`config.mk`:
```
export PLATFORM = asap7
export DESIGN_NAME = pll_bringup_seq
export DESIGN_NICKNAME = d
export VERILOG_FILES = /design/src/rtl/pll_bringup_seq.sv
export SDC_FILE = /design/constraint.sdc
export NUM_CORES = 1
export LEC_CHECK = 0
export ABC_CLOCK_PERIOD_IN_PS = 413
export BUFFER_PORTS_ARGS = -buffer_cell BUFx2_ASAP7_75t_R
export CAP_MARGIN = 15
export CORE_MARGIN = 1.5
export CORE_UTILIZATION = 60
export CORNER = BC
export CTS_BUF_LIST = BUFx8_ASAP7_75t_R
export CTS_CLUSTER_DIAMETER = 15
export DETAILED_ROUTE_END_ITERATION = 7
export PLACE_DENSITY = 0.81
export SLEW_MARGIN = 30
export SYNTH_ARGS = -nofsm -noshare
export SYNTH_HDL_FRONTEND = slang
export SYNTH_SLANG_ARGS = --single-unit
```
`constraint.sdc`:
```
# times in ps, capacitances in fF
create_clock -name CLK -period 413 [get_ports CLK]
set_input_delay 20.65 -clock CLK [delete_from_list [all_inputs] [get_ports CLK]]
set_output_delay 20.65 -clock CLK [all_outputs]
set_load 3 [all_outputs]
```
`src/rtl/pll_bringup_seq.sv`:
```
// -----------------------------------------------------------------------------
// pll_bringup_seq
// Bring-up sequencer for a PLL loop. It walks the loop through a digital reset
// pulse, hands control from SPI to the loop, enables the PLL and fast AFC,
// pulses the loop reset again, waits for lock, opens an OTW calibration window
// and then parks in RUN. It watches for lock loss and services CONFIG reloads.
//
// Ports:
//   CLK, RST        clock (rising edge) and asynchronous active-high reset
//   START           begin bring-up from IDLE, or restart from ERROR
//   ABORT           return to IDLE next cycle from any state
//   CFG_REQ         CONFIG reload request, honoured only in RUN
//   LOCK            loop lock indicator, synchronous to CLK
//   SEQ_*           loop control outputs (registered)
//   BUSY/DONE/ERR   sequence status (registered)
//   STATE           current state code
// -----------------------------------------------------------------------------
module pll_bringup_seq #(
  parameter int unsigned T_RST    = 20,
  parameter int unsigned T_GAP    = 4,
  parameter int unsigned T_SETTLE = 2000,
  parameter int unsigned T_CAL    = 1300,
  parameter int unsigned T_CFG    = 20
) (
  input  logic       CLK,
  input  logic       RST,
  input  logic       START,
  input  logic       ABORT,
  input  logic       CFG_REQ,
  input  logic       LOCK,
  output logic       SEQ_NARST,
  output logic       SEQ_CTRL,
  output logic       SEQ_PLL_EN,
  output logic       SEQ_FAFC_EN,
  output logic       SEQ_CONFIG,
  output logic       SEQ_OTWCALI_EN,
  output logic       BUSY,
  output logic       DONE,
  output logic       ERR,
  output logic [3:0] STATE
);

  typedef enum logic [3:0] {
    S_IDLE     = 4'd0,
    S_RST1     = 4'd1,
    S_HANDOVER = 4'd2,
    S_ENABLE   = 4'd3,
    S_RST2     = 4'd4,
    S_SETTLE   = 4'd5,
    S_CAL      = 4'd6,
    S_RUN      = 4'd7,
    S_CFG      = 4'd8,
    S_ERROR    = 4'd9
  } state_e;

  typedef struct packed {
    logic narst;
    logic ctrl;
    logic pll_en;
    logic fafc_en;
    logic cfg_pulse;
    logic otwcali_en;
    logic busy;
    logic done;
    logic err;
  } outs_t;

  localparam outs_t IDLE_OUTS = '{narst: 1'b1, ctrl: 1'b1, default: 1'b0};

  // Output decode of a state; applied to the next state so that the registered
  // outputs line up with STATE in the same cycle.
  function automatic outs_t decode(state_e s);
    outs_t o;
    o = IDLE_OUTS;
    case (s)
      S_RST1:     begin o.narst = 1'b0; o.busy = 1'b1; end
      S_HANDOVER: begin o.ctrl = 1'b0; o.busy = 1'b1; end
      S_ENABLE, S_SETTLE: begin
        o.ctrl = 1'b0; o.pll_en = 1'b1; o.fafc_en = 1'b1; o.busy = 1'b1;
      end
      S_RST2: begin
        o.narst = 1'b0; o.ctrl = 1'b0; o.pll_en = 1'b1; o.fafc_en = 1'b1;
        o.busy = 1'b1;
      end
      S_CAL: begin
        o.ctrl = 1'b0; o.pll_en = 1'b1; o.fafc_en = 1'b1; o.otwcali_en = 1'b1;
        o.busy = 1'b1;
      end
      S_RUN: begin
        o.ctrl = 1'b0; o.pll_en = 1'b1; o.fafc_en = 1'b1; o.done = 1'b1;
      end
      S_CFG: begin
        o.ctrl = 1'b0; o.pll_en = 1'b1; o.fafc_en = 1'b1; o.cfg_pulse = 1'b1;
        o.busy = 1'b1; o.done = 1'b1;
      end
      S_ERROR: o.err = 1'b1;
      default: o = IDLE_OUTS;
    endcase
    return o;
  endfunction

  // Dwell counter reload value on entry; untimed states park it at zero.
  function automatic logic [15:0] load_val(state_e s);
    logic [15:0] v;
    v = 16'd0;
    case (s)
      S_RST1, S_RST2:       v = 16'(T_RST - 1);
      S_HANDOVER, S_ENABLE: v = 16'(T_GAP - 1);
      S_SETTLE:             v = 16'(T_SETTLE - 1);
      S_CAL:                v = 16'(T_CAL - 1);
      S_CFG:                v = 16'(T_CFG - 1);
      default:              v = 16'd0;
    endcase
    return v;
  endfunction

  state_e      state_q, state_d;
  logic [15:0] cnt_q, cnt_d;
  logic [1:0]  lock_run_q, lock_run_d;  // consecutive qualifying LOCK samples
  outs_t       outs_q;
  logic        expired;
  logic        lock_qual;

  assign expired = (cnt_q == 16'd0);

  // SETTLE qualifies on LOCK high, RUN on LOCK low (loss of lock).
  always_comb begin
    // NOTE: every combinational output gets a default first so no path through
    // the case statements can leave it unassigned and infer a latch.
    lock_qual = 1'b0;
    if (state_q == S_SETTLE) lock_qual = LOCK;
    else if (state_q == S_RUN) lock_qual = !LOCK;
  end

  always_comb begin
    state_d = state_q;
    case (state_q)
      S_IDLE:     if (START)   state_d = S_RST1;
      S_RST1:     if (expired) state_d = S_HANDOVER;
      S_HANDOVER: if (expired) state_d = S_ENABLE;
      S_ENABLE:   if (expired) state_d = S_RST2;
      S_RST2:     if (expired) state_d = S_SETTLE;
      // A 4th qualifying sample beats a timeout landing in the same cycle.
      S_SETTLE: begin
        if (lock_qual && lock_run_q == 2'd3) state_d = S_CAL;
        else if (expired)                    state_d = S_ERROR;
      end
      S_CAL:      if (expired) state_d = S_RUN;
      // Lock loss beats a simultaneous CONFIG request.
      S_RUN: begin
        if (lock_qual && lock_run_q == 2'd3) state_d = S_ERROR;
        else if (CFG_REQ)                    state_d = S_CFG;
      end
      S_CFG:      if (expired) state_d = S_RUN;
      S_ERROR:    if (START)   state_d = S_RST1;
      default:                 state_d = S_IDLE;
    endcase
    if (ABORT) state_d = S_IDLE;
  end

  always_comb begin
    cnt_d      = 16'd0;
    lock_run_d = 2'd0;
    if (state_d != state_q) begin
      cnt_d = load_val(state_d);
    end else begin
      cnt_d = expired ? 16'd0 : cnt_q - 16'd1;
      if (lock_qual && lock_run_q != 2'd3) lock_run_d = lock_run_q + 2'd1;
      else if (lock_qual)                  lock_run_d = lock_run_q;
    end
  end

  always_ff @(posedge CLK or posedge RST) begin
    // NOTE: sequential state uses non-blocking assignments so every register
    // samples pre-edge values regardless of statement order.
    if (RST) begin
      state_q    <= S_IDLE;
      cnt_q      <= 16'd0;
      lock_run_q <= 2'd0;
      outs_q     <= IDLE_OUTS;
    end else begin
      state_q    <= state_d;
      cnt_q      <= cnt_d;
      lock_run_q <= lock_run_d;
      outs_q     <= decode(state_d);
    end
  end

  assign SEQ_NARST      = outs_q.narst;
  assign SEQ_CTRL       = outs_q.ctrl;
  assign SEQ_PLL_EN     = outs_q.pll_en;
  assign SEQ_FAFC_EN    = outs_q.fafc_en;
  assign SEQ_CONFIG     = outs_q.cfg_pulse;
  assign SEQ_OTWCALI_EN = outs_q.otwcali_en;
  assign BUSY           = outs_q.busy;
  assign DONE           = outs_q.done;
  assign ERR            = outs_q.err;
  assign STATE          = state_q;

endmodule

```
After elaboration in Yosys (flattened, before gate mapping)
Cells that the tools add are included.
Operators by class
  $add $sub $neg: 2
  multipliers: 0
  div/mod/pow operators: 0
  order comparisons: 0
  eq/ne operators: 22
  shift operators: 0
  mux-type cells: 28
  bitwise logic cells: 0
  reduce and logical (&&, ||, !) cells: 14
Operator list (count)
  4-bit two-way mux: 11
  11-bit case mux with 4 select lines: 1
  4-bit by 3-bit == test with 1-bit output, second input constant: 8
  16-bit two-way mux: 2
  4-bit case mux with 8 select lines: 1
  4-bit by 2-bit == test with 1-bit output, second input constant: 4
  4-bit == test, second input constant: 4
  16-bit zero test: 1
  16-bit by 1-bit subtractor with 16-bit output, second input constant: 1
  7-bit OR reduction: 2
  2-bit OR reduction: 5
  1-bit two-way mux: 9
  4-bit by 1-bit == test with 1-bit output, second input constant: 2
  2-bit two-way mux: 4
  6-bit OR reduction: 1
  4-bit zero test: 1
  4-bit inequality test: 1
  3-bit by 1-bit inequality test with 1-bit output, second input constant: 1
  3-bit OR reduction: 1
  2-bit by 1-bit adder with 2-bit output, second input constant: 1
  2-bit == test, second input constant: 1
  1-bit logical AND: 2
  2-bit inequality test, second input constant: 1
  1-bit zero test: 1
Storage, ports and cells
  flip-flop bits (word level): 31
  latch bits: 0
  bits in writable memories: 0
  memory bits (read-only): 0
  output and inout bits: 13
  word-level logic and storage cells: 78
  memories: 0

Longest topological paths before layout
  word-level depth: 11
  depth in mapped cells: 11

Worst setup path after synthesis
OpenSTA, ideal clock, no wires.
  path kind: register -> register
  from: reg cnt_q[0]
  to: reg cnt_q[12]
  library setup time: 14.6 ps
  data arrival time: 291.4 ps
  data required time: 398.4 ps
  path slack: 106.9 ps
  stages on the path, launching flop included: 11
  buffers on the path: 2
  cells stage by stage: DFFASRHQNx1 > AND5x1 > AND5x2 > AOI22x1 > OA211x2 > OA22x2 > OR4x1 > BUFx6f > AOI21x1 > BUFx6f > OA21x2
On the way
  word-level cells in the longest chain between the ends: 7
RTL lines
  start, declared: line 118  | logic [15:0] cnt_q, cnt_d;
  start signal, assigned: line 183  | cnt_q <= cnt_d;
  16-bit zero test: line 124  | assign expired = (cnt_q == 16'd0);
  4-bit two-way mux: line 146  | else if (expired) state_d = S_ERROR;
  4-bit two-way mux: line 145  | if (lock_qual && lock_run_q == 2'd3) state_d = S_CAL;
  4-bit case mux with 8 select lines: line 137  | case (state_q)
  4-bit two-way mux: line 158  | if (ABORT) state_d = S_IDLE;
  4-bit inequality test: line 164  | if (state_d != state_q) begin
  16-bit two-way mux *: line 164
  via cnt_d[12]: line 118
The timed path passes the listed nets; every way through them passes the cells marked *.
A chain may end at the register's enable or synchronous reset.

Worst setup path after layout
  from: reg cnt_q[0]
  to: reg cnt_q[5]
On the way
  word-level cells in the longest chain between the ends: 7
RTL lines
  16-bit zero test *: line 124
  4-bit two-way mux: line 146
  4-bit two-way mux: line 145
  4-bit case mux with 8 select lines *: line 137
  4-bit two-way mux *: line 158
  via state_d[3]: line 117  | state_e state_q, state_d;
  4-bit inequality test *: line 164
  16-bit two-way mux *: line 164
  via cnt_d[5]: line 118
Marks and branches as above.

==> run_results.csv <==
group,metric,value,unit
die,dieWidth,10.2,um
clocking,cts_post_setup_buffers_inserted,0,
clocking,postCtsHoldBufs,0,
clocking,tritoncts_num_sinks,30,
min_path,worst_hold_path_type,"in -> reg",
clocking,cts_tree,"built",
finish,final_net_count,271,
synth,synthesis.instances,220,
critical_path,kind_of_start_point_of_the_critical_path,"register",
pwr,ratio_of_total_power_to_cell_area,13800,mW/mm^2
grt,grt.total_usage,0.0675,
critical_path,cp_data_required_time,435,ps
synth,yosys.area.top_type,"DFFASRHQNx1_ASAP7_75t_R",
critical_path,setup.worst_path.end,"cnt_q[5]",
synth,synth_seq_area_share,0.361,
run,max_cap_violations,0,
die,full_die_area,105,um^2
finish,synthesis_to_finish_area_growth,12.8,%
finish,antenna_cells,0,
routing,initialDrtViolationCount,42,
grt,grt_use_m3,0.127,
routing,first_pass_iters,2,
critical_path,reg2reg_from,"cnt_q[0]",
die,num_io_pins,19,
clocking,cts_inserted_buffers,5,
timing,slew-limit-headroom,0.436,
placement,placedInstanceArea,34.4,um^2
timing,whs,10.1,ps
synth,synth_top_cells_by_area,"DFFASRHQNx1_ASAP7_75t_R 36%, AND2x2_ASAP7_75t_R 6.1%, XNOR2x2_ASAP7_75t_R 5.6%",
synth,syn_area,31.5,um^2
finish,post_route_cells_drive_above_1_share,0.402,
timing,finalClockSkew,1.83,ps
timing,period_needed,347,ps
routing,num_vias,2129,
clocking,root_buffer,"BUFx8_ASAP7_75t_R",
routing,routed_wire_length,537,um
critical_path,worst_r2r_path_depth,8,
placement,place.port_buffers,18,
critical_path,worstReg2RegEnd,"cnt_q[5]",
critical_path,reg2reg_slack,66,ps
synth,syn-mean-instance-area,0.143,um^2
synth,synth-main-ff-cell,"DFFASRHQNx1_ASAP7_75t_R",
die,placement_rows,26,
grt,grt.overflow.total,0,
die,floorplan.core_area,50.4,um^2
pwr,power.total,490,uW
grt,global_route_hottest_layer,"M2",
placement,gp_routability_congestion,0.523,
finish,instances_no_fill,318,
synth,yosys_warnings,1,
timing,fin_tns_setup,0,ps
grt,grt_max_degree,31,
critical_path,timing.critical_path.from,"cnt_q[0]",
grt,grt_first_pass_wirelength,897,um
synth,yosysTopAreaCellShare,0.361,
pwr,p_leak,0.0208,uW
finish,final_area,35.5,um^2
clocking,ctsHtreeMaxLevel,2,
critical_path,peak_fanout_along_the_critical_path,14,
timing,report.final.slew_viol_count,0,
placement,placed_instances,310,
timing,fmax,2880,MHz
routing,drtAntennaViolNets,0,
critical_path,worst-setup-path-type,"reg -> reg",
timing,grt_setup_unrepaired,"false",
clocking,clk-insertion-delay-late,36,ps
timing,max_slew.worst_pin.slew,181,ps
synth,yosys.cell_types.count,42,
synth,ys_async_sr_fraction,1.00,
status,run_status,"finished clean",
synth,synth_seq_cells,30,
critical_path,critical_path_arrival,369,ps
pwr,peakVddDrop,0.00332,V
die,fp.dieH,10.2,um
routing,wire_per_inst,1.69,um
finish,final_cell_mix,"30 x DFFASRHQNx1_ASAP7_75t_R, 30 x TIEHIx1_ASAP7_75t_R, 22 x AND2x2_ASAP7_75t_R",
clocking,cts-root-to-sink-buffers,2,
clocking,cts-resized-gates,0,
critical_path,timing.critical_path.to_type,"register",
die,initial_utilization,0.625,
timing,report.final.setup_viol,0,
routing,routed_via_density,6.69,
timing,finalHoldViolations,0,
grt,grtUsagem4,0.0251,
placement,place.detailed.hpwl,411,um
grt,grt_pass1_vias,1979,
timing,post-route-period-util,0.840,
grt,gr-usage-m2,0.159,
clocking,worst_setup_hold_path_clk_slew,10,ps
routing,remaining_design_rule_violation_count,0,
-- worst min path at each step --
stage	endpoint	cells past startpoint	startpoint
finish	STATE[2]	2	ABORT
global route	STATE[2]	2	ABORT
CTS	STATE[2]	2	ABORT
detailed placement	cnt_q[15]	1	cnt_q[15]
global placement	cnt_q[15]	1	cnt_q[15]
floorplan	cnt_q[15]	1	cnt_q[15]
-- stage by stage --
step,utilization,setup WS (ps)
2_1_floorplan,-,107
3_3_place_gp,0.682,74.5
3_5_place_dp,0.682,70.5
4_1_cts,0.705,67.5
5_1_grt,0.705,57.6
6_report,0.705,66.1
-- critical path, stage by stage (launching register included) --
cell	delay, ps
DFFASRHQNx1_ASAP7_75t_R	55
AND4x2_ASAP7_75t_R	35
AND4x2_ASAP7_75t_R	45
AND5x2_ASAP7_75t_R	38
OA31x2_ASAP7_75t_R	28
OAI22x1_ASAP7_75t_R	10
OR4x1_ASAP7_75t_R	47
AOI21x1_ASAP7_75t_R	46
OA21x2_ASAP7_75t_R	24
-- synth_stat cells, types with 2 or more instances --
cell type                instances
OR2x4_ASAP7_75t_R                2
XNOR2x2_ASAP7_75t_R             11
AOI211x1_ASAP7_75t_R             3
OA22x2_ASAP7_75t_R               2
OR2x2_ASAP7_75t_R                5
AOI21x1_ASAP7_75t_R              6
BUFx2_ASAP7_75t_R                3
AO32x1_ASAP7_75t_R               3
NOR3x1_ASAP7_75t_R               2
OR3x1_ASAP7_75t_R                6
OR4x1_ASAP7_75t_R                5
BUFx6f_ASAP7_75t_R               3
XOR2x2_ASAP7_75t_R               3
AND5x2_ASAP7_75t_R               2
AND4x2_ASAP7_75t_R              10
BUFx8_ASAP7_75t_R                3
NAND2x1_ASAP7_75t_R              8
NOR2x1_ASAP7_75t_R              12
DFFASRHQNx1_ASAP7_75t_R         30
AOI22x1_ASAP7_75t_R              3
AO21x1_ASAP7_75t_R              10
AO21x2_ASAP7_75t_R               5
AND4x1_ASAP7_75t_R               8
AND2x2_ASAP7_75t_R              22
AND3x1_ASAP7_75t_R              11
INVx2_ASAP7_75t_R                3
INVx1_ASAP7_75t_R               15
OAI21x1_ASAP7_75t_R              3
OA21x2_ASAP7_75t_R               8
-- where the power goes --
group          internal, uW  switching, uW  leakage [uW]
registers               119           36.0       0.00319
logic                   135           94.3        0.0167
clock network          66.7           39.1      0.000962
-- cell families after synthesis --
family	count (synthesis)	share of synthesized area
buffers and inverters	29	0.0703
other	1	0.00139
AO/OA/AOI/OAI	49	0.186
XOR/XNOR	14	0.0713
flip-flops	30	0.361
AND/OR/NAND/NOR	97	0.310
-- state kept, by name, indices dropped and copies added (netlist names) --
name,flops
SEQ_NARST,1
DONE,1
cnt_q,16
STATE,4
SEQ_FAFC_EN,1
SEQ_CONFIG,1
BUSY,1
SEQ_OTWCALI_EN,1
SEQ_CTRL,1
ERR,1
lock_run_q,2
-- routing by layer --
metal  vias up  wire length [um]
M1         836                 -
M2        1175               224
M3         108               255
M4          10                47
M5           0                10
M6           0                 0
M7           -                 0
-- layout make-up --
class	count	area, um^2
multi-input combinational	160	17.9
clock buffer	6	1.05
tie	30	1.31
sequential	30	11.4
tap	52	1.52
clock inverter	2	0.102
timing repair buffer	20	1.49
inverter	18	0.831
fill	289	14.9
Power figures use the tool's default switching activity.
